## config.mk

```make
export PLATFORM = ihp-sg13g2
export DESIGN_NAME = riscv_execute_datapath
export DESIGN_NICKNAME = d
export VERILOG_FILES = /design/src/rtl/riscv_execute_datapath.sv
export SDC_FILE = /design/constraint.sdc
export NUM_CORES = 1
export LEC_CHECK = 0
export BUFFER_PORTS_ARGS = -buffer_cell sg13g2_buf_2
export CORE_MARGIN = 24
export CORE_UTILIZATION = 58
export DETAILED_ROUTE_END_ITERATION = 16
export PLACE_DENSITY = 0.87
export SKIP_CTS_REPAIR_TIMING = 1
export SYNTH_ARGS = -nofsm -noshare
export SYNTH_HDL_FRONTEND = slang
export SYNTH_SLANG_ARGS = --single-unit
```

## constraint.sdc

```tcl
create_clock -name clk -period 8.4 [get_ports clk]
set_input_delay 1.26 -clock clk [delete_from_list [all_inputs] [get_ports clk]]
set_output_delay 1.26 -clock clk [all_outputs]
set_load 0.005 [all_outputs]
```

## src/rtl/riscv_execute_datapath.sv

```systemverilog
// riscv_execute_datapath: operand muxes, immediate extender, NZCV ALU and ALUOut register.
// Define ALU_SHIFT_EN to build the SLL/SRL shifter; otherwise ALUControl 110/111 yield zero.
module riscv_execute_datapath (
  input  logic        clk,
  input  logic        reset,
  input  logic [31:0] PC,
  input  logic [31:0] OldPC,
  input  logic [31:0] A,
  input  logic [31:0] WriteData,
  input  logic [31:0] Result,
  input  logic [24:0] Inst,
  input  logic [1:0]  ImmSrc,
  input  logic [1:0]  ALUSrcA,
  input  logic [1:0]  ALUSrcB,
  input  logic [2:0]  ALUControl,
  input  logic        AddrSrc,
  output logic [31:0] Addr,
  output logic [31:0] ImmExt,
  output logic [31:0] SrcA,
  output logic [31:0] SrcB,
  output logic [31:0] ALUResult,
  output logic [31:0] ALUOut,
  output logic        Zero,
  output logic        Negative,
  output logic        Carry,
  output logic        Overflow
);
  logic [31:0] instr;
  logic        s;
  logic        sub;
  logic        arith;
  logic [31:0] b_op;
  logic [32:0] sum;
  logic        ovf;
  logic [31:0] alu_out_d;
  logic [31:0] alu_out_q;
  assign instr = {Inst, 7'b0};
  assign s     = instr[31];
  always_comb
    ImmExt = ImmSrc == 2'b00 ? {{20{s}}, instr[31:20]} :
             ImmSrc == 2'b01 ? {{20{s}}, instr[31:25], instr[11:7]} :
             ImmSrc == 2'b10 ? {{20{s}}, instr[7], instr[30:25], instr[11:8], 1'b0} :
                               {{12{s}}, instr[19:12], instr[20], instr[30:21], 1'b0};
  assign Addr = AddrSrc ? Result : PC;
  always_comb
    SrcA = ALUSrcA == 2'b00 ? PC : ALUSrcA == 2'b01 ? OldPC : ALUSrcA == 2'b10 ? A : 32'h0;
  always_comb
    SrcB = ALUSrcB == 2'b00 ? WriteData : ALUSrcB == 2'b01 ? ImmExt : ALUSrcB == 2'b10 ? 32'd4 : 32'h0;
  // SLT shares the subtractor: sign of A-B corrected by overflow gives signed less-than
  assign sub   = ALUControl == 3'b001 || ALUControl == 3'b101;
  assign arith = ALUControl[2:1] == 2'b00;
  assign b_op  = sub ? ~SrcB : SrcB;
  assign sum   = {1'b0, SrcA} + {1'b0, b_op} + {32'b0, sub};
  assign ovf   = (SrcA[31] == b_op[31]) && (sum[31] != SrcA[31]);
  always_comb begin
    ALUResult = 32'h0;
    case (ALUControl)
      3'b000, 3'b001: ALUResult = sum[31:0];
      3'b010:         ALUResult = SrcA & SrcB;
      3'b011:         ALUResult = SrcA | SrcB;
      3'b100:         ALUResult = SrcA ^ SrcB;
      3'b101:         ALUResult = {31'b0, sum[31] ^ ovf};
`ifdef ALU_SHIFT_EN
      3'b110:         ALUResult = SrcA << SrcB[4:0];
      3'b111:         ALUResult = SrcA >> SrcB[4:0];
`endif
      default:        ALUResult = 32'h0;
    endcase
  end
  assign Zero      = ALUResult == 32'h0;
  assign Negative  = ALUResult[31];
  assign Carry     = arith & sum[32];
  assign Overflow  = arith & ovf;
  assign alu_out_d = ALUResult;
  always_ff @(posedge clk or negedge reset)
    if (!reset) alu_out_q <= 32'h0;
    else        alu_out_q <= alu_out_d;
  assign ALUOut = alu_out_q;
endmodule

```

==> out/qor.csv, run 1 <==
stage;metric;value;unit
route;via_count;12820;
cts;path_clk_slew;0.02;ns
route;remaining_drc_errors;0;
die;die-area;49400;um^2
cts;cts_buffers;9;
global_route;overflow;0;
global_route;grt_use_total;15.5;%
placed_design;place_ws;1.97;ns
finish;final_nets;2103;
die;nWellTaps;0;
synthesis;yosysUniqueCellTypes;41;
synthesis;synth_nets;1777;
cts;cts_sinks;32;
timing;hold_viol_final;0;
timing;fin_crit_sh;77.4;%
die;pin_count;393;
pwr;power_density;44.8;nW/um^2
route;drtIter0Drc;1182;
route;viasPerCell;6.73;
run_status;status;finished clean;
critical_path;cp_data_arrival_time;5.24;ns
synthesis;synth_top_area_cell;mux2_1;
route;antenna_left;0;
finish;diodes;0;
finish;drive_above_1_share;22.7;%
synthesis;avgSynthCellArea;11.1;um^2
cts;h-tree-depth;3;
critical_path;path_max_fanout;8;
die;rows;45;
timing;worstMarginPinSlew;0.517;ns
timing;fanout_violations;0;
worst_hold_path;min_path_type;input port to asynchronous set/reset pin;
pwr;peakVddDrop;1.29;mV
die;core;29600;um^2
global_route;grt_pass1_vias;12146;
synthesis;syn_inst;1580;
synthesis;yosysWarnings;1;
synthesis;ys_dominant_reg_cell;dfrbpq_1;
timing;finalMaxSlewViolations;0;
finish;syn_to_final_growth;14.0;%
synthesis;ys_seq_elements;32;
cts;cts_tree;done;
cts;clock_path_buffers;2;
timing;fmax;0.154;GHz
finish;instances_no_fill;1904;
timing;setup_violations;0;
synthesis;post-synth-top-area-fraction;11.7;%
timing;rsz0062_at_grt;false;
finish;largest_reg_flops;32;
critical_path;worstSetupPathType;input port to output pin;
global_route;grt_first_pass_wirelength;87300;um
synthesis;synth.area.top_cells;mux2_1 (12%), dfrbpq_1 (8.9%), o21ai_1 (7.3%), nand2_1 (7.3%), xnor2_1 (6.3%);
synthesis;ys_seq_area_share;8.90;%
route;wl_per_cell;31.4;um
cts;clockRootBuffer;buf_8;
timing;final.setup.worst_slack;1.90;ns
timing;fin_tns_setup;0;ns
critical_path;endpoint_kind;output pin;
timing;fin_crit;6.50;ns
route;dr.pass1.iters;7;
global_route;antenna_found_initial;0;
pwr;total_leakage_power;713;nW
global_route;grt_max_degree;9;
placed_design;dp_cells;1895;
placed_design;dpl.hpwl;52100;um
critical_path;crit_required;7.14;ns
die;initial_core_util;59.4;%
route;finalWirelength;59800;um
synthesis;synth_area;17600;um^2
die;die_y;222;um
timing;slew-limit-headroom;79.4;%
placed_design;place_congestion;0.708;
die;die_w;222;um
critical_path;worst_setup_path_start_kind;input port;
flow_run;cap_violations;0;
placed_design;port_buffers;392;
[layer usage]
| metal | wire length, um | vias to the layer above | global-route usage (%) |
|---|---|---|---|
| Metal1 | - | 6094 | - |
| Metal2 | 24400 | 5897 | 34.2 |
| Metal3 | 30700 | 790 | 28.0 |
| Metal4 | 4390 | 39 | 0.180 |
| Metal5 | 276 | - | 0 |
[per-stage QoR]
step	utilization [%]	power [mW]	hold WS (ns)	area, um^2
2_1_floorplan	-	0.605	1.36	17600
3_3_place_gp	67.0	0.757	1.48	19900
3_5_place_dp	67.0	0.770	1.48	19900
4_1_cts	67.8	0.891	1.31	20100
5_1_grt	67.8	0.954	1.31	20100
6_report	67.8	0.899	1.31	20100
[synthesized netlist by cell type (5+ instances only)]
master	number
nor4_1	15
and3_1	14
buf_4	31
buf_8	17
nand2b_1	46
nand4_1	30
a221oi_1	46
and2_1	44
nand2_1	177
a22oi_1	56
xor2_1	5
or2_1	26
or3_1	11
buf_1	109
nand3b_1	13
nand3_1	52
a21oi_1	116
inv_1	65
nor2b_1	26
nand2_2	5
mux2_1	114
buf_2	50
dfrbpq_1	32
a21o_1	56
a21oi_2	5
xnor2_1	77
inv_2	10
o21ai_1	142
nor2_1	125
nor3_1	38
and4_1	7
[layout by cell type, fill, tap and decap left out, drive strengths merged, types with 8 or more instances in the layout]
cell,count
and2,45
buf,535
inv,79
nand4,30
xnor2,77
a22oi,56
nand3,52
nand3b,13
a21o,56
a221oi,46
nor2,125
and3,14
o21ai,142
and4,8
a21oi,121
or2,26
nor4,17
nor2b,27
nand2,182
mux2,115
or3,11
nand2b,46
nor3,39
dfrbpq,32
[worst paths after layout]
path	startpoint	end	slack [ns]	cells past startpoint
min in group clk	ALUControl[2]	ALUOut[15]	1.40	3
max in group asynchronous	reset	ALUOut[21]	6.33	4
worst min-delay path	reset	ALUOut[4]	1.31	1
worst max-delay path	ALUSrcA[0]	Zero	1.90	21
[cell families (layout without fill, tap and decap cells)]
logic type	after synthesis	after routing	synth area share, %
simple gates	639	639	31.7
buf+inv	290	614	15.6
mux	116	116	12.1
xor+xnor	82	82	6.76
compound gates	421	421	25.0
flops	32	32	8.90
[cell type report]
type | count | area, um^2
Multi-Input combinational cell | 1258 | 13300
Fill cell | 1593 | 9560
Timing Repair Buffer | 526 | 4530
Sequential cell | 32 | 1570
Inverter | 79 | 470
Clock buffer | 9 | 212
[power by group]
part	internal [mW]	switching [mW]	total [mW]
registers	0.237	0.00311	0.240
clock network	0.0783	0.0407	0.119
logic	0.225	0.314	0.539
[critical path, stage by stage]
cell and delay (ns):
buf_2 0.06, buf_1 0.18, buf_1 0.23, buf_1 0.22
buf_1 0.21, a21oi_1 0.11, o21ai_1 0.38, mux2_1 0.20
a21oi_2 0.14, a221oi_1 0.27, a21o_1 0.18, a221oi_1 0.21
o21ai_1 0.24, buf_1 0.22, a21o_1 0.16, nand4_1 0.14
or4_1 0.23, or4_1 0.23, nor4_2 0.12, and3_1 0.15
buf_2 0.08
Note: power is estimated with default switching activity, not from simulation.
==> run 2: changes to the inputs <==
--- a/config.mk
+++ b/config.mk
@@ -7,9 +7,9 @@
 export LEC_CHECK = 0
 export BUFFER_PORTS_ARGS = -buffer_cell sg13g2_buf_2
 export CORE_MARGIN = 24
-export CORE_UTILIZATION = 58
+export CORE_UTILIZATION = 55
 export DETAILED_ROUTE_END_ITERATION = 16
-export PLACE_DENSITY = 0.87
+export PLACE_DENSITY = 0.83
 export SKIP_CTS_REPAIR_TIMING = 1
 export SYNTH_ARGS = -nofsm -noshare
 export SYNTH_HDL_FRONTEND = slang
==> constraint.sdc (replaced) <==
create_clock -name clk -period 6.3 [get_ports clk]
set_input_delay 0.945 -clock clk [delete_from_list [all_inputs] [get_ports clk]]
set_output_delay 0.945 -clock clk [all_outputs]
set_load 0.005 [all_outputs]
==> run 2 against run 1 <==
  * Flip-flop and latch count stayed put
  * Wire length barely moved
  * Worst setup slack got worse by 1.3 ns
  * Non-clock buffer count rose by 3
  * Clock power increased by 30%
  * First-iteration DRC count fell by 17%
  * Combinational power is 33% higher
  * Count of clock-buffer cells in the layout unchanged
  * Critical path depth down 2
  * Sequential power up 33%
  * Hold slack worse by 0.33 ns
  * Critical path type unchanged
  * Largest power group unchanged
==> out/qor.csv, run 2 (synthesis gave the netlist of run 1 again) <==
stage;metric;value;unit;change
pwr;total_leakage_power;791;nW;+11%
timing;final.setup.worst_slack;0.650;ns;-1.25 ns
placed_design;place_congestion;0.698;;-1.5%
route;finalWirelength;59700;um;about the same
route;dr.pass1.iters;5;;-2
die;die-area;51500;um^2;+4.3%
timing;fanout_violations;0;;unchanged
cts;cts_sinks;32;;unchanged
global_route;grt_first_pass_wirelength;87700;um;+0.43%
finish;post-route-util;64.7;%;-3.0 points
die;core;31000;um^2;+4.8%
route;remaining_drc_errors;0;;unchanged
run_status;status;finished clean;;
global_route;grt_max_degree;9;;unchanged
critical_path;worstPathCellList;buf_2 -> buf_1 -> buf_1 -> buf_1 -> mux2_1 -> a22oi_1 -> inv_1 -> a22oi_1 -> o21ai_1 -> a221oi_1 -> o21ai_1 -> buf_1 -> o21ai_1 -> mux2_1 -> a221oi_1 -> nand4_1 -> nor4_2 -> and3_1 -> buf_2;;
global_route;grt_use_total;14.8;%;-0.62 points
finish;drive_above_1_share;22.7;%;-0.036 points
die;nWellTaps;0;;unchanged
critical_path;crit_family;compound AO/OA/AOI/OAI gates;;
critical_path;worstSetupPathType;input port to output pin;;
critical_path;crit_required;5.35;ns;-1.79 ns
critical_path;path_max_fanout;8;;unchanged
finish;diodes;0;;unchanged
timing;fin_crit_sh;89.7;%;
finish;largest_reg_flops;32;;unchanged
die;die_y;227;um;+2.1%
placed_design;dp_cells;1898;;+0.16%
die;pin_count;393;;unchanged
cts;clock_path_buffers;2;;unchanged
timing;rsz0062_at_grt;false;;
timing;fmax;0.177;GHz;
placed_design;port_buffers;392;;unchanged
timing;worstMarginPinSlew;0.594;ns;+0.0772 ns
timing;slew-limit-headroom;76.3;%;-3.1 points
pwr;peakVddDrop;1.29;mV;+0.21%
finish;instances_no_fill;1907;;+0.16%
timing;fin_tns_setup;0;ns;unchanged
die;die_w;227;um;+2.1%
finish;layout_commonest_cell;buf_2;;
flow_run;cap_violations;0;;unchanged
route;via_count;12517;;-2.4%
critical_path;worst_setup_path_start_kind;input port;;
critical_path;crit_path_max_incr_delay;0.53;ns;+0.15 ns
cts;clockRootBuffer;buf_8;;
critical_path;worst_path_most_repeated_cell;buf_1;;
critical_path;endpoint_kind;output pin;;
timing;hold_viol_final;0;;unchanged
global_route;antenna_found_initial;0;;unchanged
timing;fin_crit;5.65;ns;
timing;setup_violations;0;;unchanged
route;viasPerCell;6.56;;-2.5%
worst_hold_path;min_path_type;input port to asynchronous set/reset pin;;
die;initial_core_util;56.7;%;-2.7 points
cts;path_clk_slew;0.02;ns;about the same
placed_design;place_ws;0.775;ns;-1.20 ns
critical_path;cp_data_arrival_time;4.70;ns;-0.54 ns
finish;final_nets;2106;;+0.14%
cts;cts_tree;done;;
timing;finalMaxSlewViolations;0;;unchanged
route;antenna_left;0;;unchanged
route;wl_per_cell;31.3;um;-0.23%
placed_design;dpl.hpwl;52200;um;+0.21%
route;drtIter0Drc;984;;-17%
die;rows;46;;+2.2%
cts;h-tree-depth;3;;unchanged
finish;layout_common_cells;buf_2 (392), nand2_1 (177), o21ai_1 (142);;
critical_path;cp_slowest_cell;a221oi_1;;
global_route;grt_pass1_vias;12135;;-0.091%
critical_path;critPathBufInv;7;;unchanged
global_route;overflow;0;;unchanged
cts;cts_buffers;9;;unchanged
pwr;power;1.19;mW;+33%
finish;syn_to_final_growth;14.1;%;
pwr;power_density;59.4;nW/um^2;+33%
==> run 2: path summary, 6_finish.rpt <==
| check | start | end | slack, ns | cells after the start |
|---|---|---|---|---|
| setup / recovery | ALUSrcA[0] | Zero | 0.65 | 19 |
| hold / removal | reset | ALUOut[5] | 0.98 | 1 |
| max in group asynchronous | reset | ALUOut[17] | 4.62 | 4 |
| min in group clk | ALUControl[2] | ALUOut[18] | 1.31 | 5 |
==> run 2: metrics by stage <==
step                area [um^2]  hold slack [ns]
floorplan                 17600             1.04
global placement          19900             1.14
detailed placement        19900             1.15
CTS                       20100            0.970
global route              20100            0.967
finish                    20100            0.980
==> run 2: area by class of cell <==
class                           instances  area [um^2]
Multi-Input combinational cell       1258        13300
Fill cell                            1751        10900
Timing Repair Buffer                  529         4550
Sequential cell                        32         1570
Inverter                               79          470
Clock buffer                            9          212
==> run 2: power by group <==
group          total [mW]  switching [mW]  internal (mW)
Combinational       0.719           0.418          0.300
Sequential          0.320         0.00435          0.316
Clock               0.155          0.0502          0.104
==> run 2: routing by layer <==
metal	vias up	wire length, um	track usage (%)
Metal4	31	3600	0.579
Metal2	5723	24700	32.0
Metal5	-	195	0
Metal1	6110	-	-
Metal3	653	31200	27.2
==> run 3: changes to the inputs <==
--- a/config.mk
+++ b/config.mk
@@ -10,6 +10,7 @@
 export CORE_UTILIZATION = 55
 export DETAILED_ROUTE_END_ITERATION = 16
 export PLACE_DENSITY = 0.83
+export RECOVER_POWER = 100
 export SKIP_CTS_REPAIR_TIMING = 1
 export SYNTH_ARGS = -nofsm -noshare
 export SYNTH_HDL_FRONTEND = slang
==> run 3 against run 2 <==
  * Non-clock buffer count is the same
  * Sequential power hardly changed
  * Clock power is essentially flat
  * Global-route usage did not move
  * Critical path depth is 1 higher
  * Final area shrank 2.1%
  * Die area did not move
  * Largest cell class unchanged
  * Largest power group unchanged
==> out/qor.csv, run 3 (synthesis gave the netlist of run 1 again) <==
stage;metric;value;unit;change
critical_path;endpoint_kind;output pin;;
placed_design;dp_cells;1898;;unchanged
timing;fin_tns_setup;0;ns;unchanged
die;pin_count;393;;unchanged
critical_path;crit_family;compound AO/OA/AOI/OAI gates;;
critical_path;worst_setup_path_start_kind;input port;;
global_route;grt_pass1_vias;12135;;unchanged
finish;layout_common_cells;buf_1 (315), buf_2 (214), nand2_1 (181);;
timing;hold_viol_final;0;;unchanged
route;dr_wl_metal4;3660;um;+1.7%
global_route;antenna_found_initial;0;;unchanged
timing;slew-limit-headroom;77.9;%;+1.6 points
pwr;seq_power_share;27.4;%;+0.6 points
worst_hold_path;min_path_type;input port to asynchronous set/reset pin;;
route;viasPerCell;6.58;;+0.31%
cts;cts_sinks;32;;unchanged
timing;fmax;0.174;GHz;-1.7%
finish;layout_commonest_cell;buf_1;;
pwr;power.switching;0.468;mW;-1.0%
route;drtIter0Drc;915;;-7.0%
critical_path;crit_required;5.35;ns;about the same
critical_path;path_max_fanout;8;;unchanged
critical_path;cp_data_arrival_time;4.80;ns;+0.10 ns
finish;drive_above_1_share;12.2;%;-10 points
route;via_count;12556;;+0.31%
die;initial_core_util;56.7;%;unchanged
finish;instances_no_fill;1907;;unchanged
pwr;sw_frac_of_total;40.2;%;+0.56 points
critical_path;worstPathCellList;buf_1 -> buf_1 -> nor2b_1 -> nand3b_1 -> nand2_2 -> mux2_1 -> a21oi_1 -> buf_1 -> a221oi_1 -> a21o_1 -> a221oi_1 -> o21ai_1 -> buf_1 -> o21ai_1 -> mux2_1 -> a221oi_1 -> nand4_1 -> nor4_1 -> and3_1 -> buf_2;;
critical_path;critical_path_cell_count;20;;+1
route;wl_per_cell;31.3;um;-0.13%
global_route;grt_first_pass_wirelength;87700;um;unchanged
finish;diodes;0;;unchanged
critical_path;cp_slowest_cell;a221oi_1;;
route;finalWirelength;59600;um;-0.13%
global_route;grt_max_degree;9;;unchanged
cts;clockRootBuffer;buf_8;;
pwr;internal_power;0.697;mW;-3.3%
finish;fill_cells;1858;;+6.1%
finish;final_nets;2106;;unchanged
critical_path;worst_path_most_repeated_cell;buf_1;;
route;remaining_drc_errors;0;;unchanged
die;die-area;51500;um^2;unchanged
route;antenna_left;0;;unchanged
cts;path_clk_slew;0.02;ns;about the same
pwr;clockPowerShare;13.3;%;+0.3 points
pwr;peakVddDrop;1.03;mV;-20%
global_route;overflow;0;;unchanged
die;die_w;227;um;unchanged
timing;rsz0062_at_grt;false;;
placed_design;place_ws;0.775;ns;unchanged
die;rows;46;;unchanged
timing;fin_crit_sh;91.2;%;+1.5 points
route;wl_metal2;24600;um;-0.29%
critical_path;crit_path_max_incr_delay;0.47;ns;-0.06 ns
cts;cts_tree;done;;
timing;final.setup.worst_slack;0.553;ns;-0.0974 ns
cts;clock_path_buffers;2;;unchanged
die;core;31000;um^2;unchanged
timing;fanout_violations;0;;unchanged
finish;syn_to_final_growth;11.7;%;
timing;worstMarginPinSlew;0.555;ns;-0.0392 ns
cts;cts_buffers;9;;unchanged
cts;h-tree-depth;3;;unchanged
die;die_y;227;um;unchanged
global_route;grt_use_total;14.8;%;unchanged
pwr;power_density;59.2;nW/um^2;-0.33%
die;nWellTaps;0;;unchanged
critical_path;critPathBufInv;5;;-2
pwr;total_leakage_power;790;nW;-0.18%
placed_design;dpl.hpwl;52200;um;unchanged
pwr;comb_power_share;59.3;%;-0.9 points
timing;setup_violations;0;;unchanged
finish;largest_reg_flops;32;;unchanged
run_status;status;finished clean;;
route;metal3_length;31200;um;-0.14%
flow_run;cap_violations;0;;unchanged
placed_design;place_congestion;0.698;;unchanged
timing;finalMaxSlewViolations;0;;unchanged
critical_path;worstSetupPathType;input port to output pin;;
timing;fin_crit;5.75;ns;+0.0974 ns
placed_design;port_buffers;392;;unchanged
route;dr.pass1.iters;5;;unchanged
-- run 3: area by class of cell --
type                       instances  area, um^2  share of cell area, %
sequential                        32        1570                   7.96
inverter                          79         450                   2.29
timing repair buffer             529        4230                   21.5
multi-input combinational       1258       13200                   67.2
clock buffer                       9         212                   1.08
-- run 3: path summary, 6_finish.rpt --
path | startpoint | end | slack, ns
worst max-delay path | ALUSrcB[0] | Zero | 0.55
min in group clk | ALUControl[2] | ALUOut[18] | 1.30
max in group asynchronous | reset | ALUOut[17] | 4.57
worst min-delay path | reset | ALUOut[5] | 1.02
-- run 3: power groups by stage --
stage	registers, mW	clock network [mW]	logic, mW
2_1_floorplan	0.324	0	0.483
3_3_place_gp	0.322	0	0.689
3_5_place_dp	0.322	0	0.705
4_1_cts	0.321	0.157	0.708
5_1_grt	0.321	0.164	0.755
6_report	0.320	0.155	0.691
-- run 3: metal layers --
layer,vias to the layer above,track usage [%],part of all wire (%)
Metal1,6111,-,-
Metal2,5792,32.0,41
Metal3,628,27.2,52
Metal4,25,0.579,6.1
Metal5,-,0,0.29
-- run 3: per-stage QoR --
| stage | power, mW | area (um^2) | util (%) | hold slack [ns] |
|---|---|---|---|---|
| after detailed placement | 1.03 | 19900 | 64.1 | 1.15 |
| after CTS | 1.18 | 20100 | 64.7 | 0.970 |
| after global routing | 1.24 | 19700 | 63.4 | 1.02 |
| after global placement | 1.01 | 19900 | 64.1 | 1.14 |
| final | 1.17 | 19700 | 63.4 | 1.02 |
| after floorplan | 0.807 | 17600 | - | 1.04 |
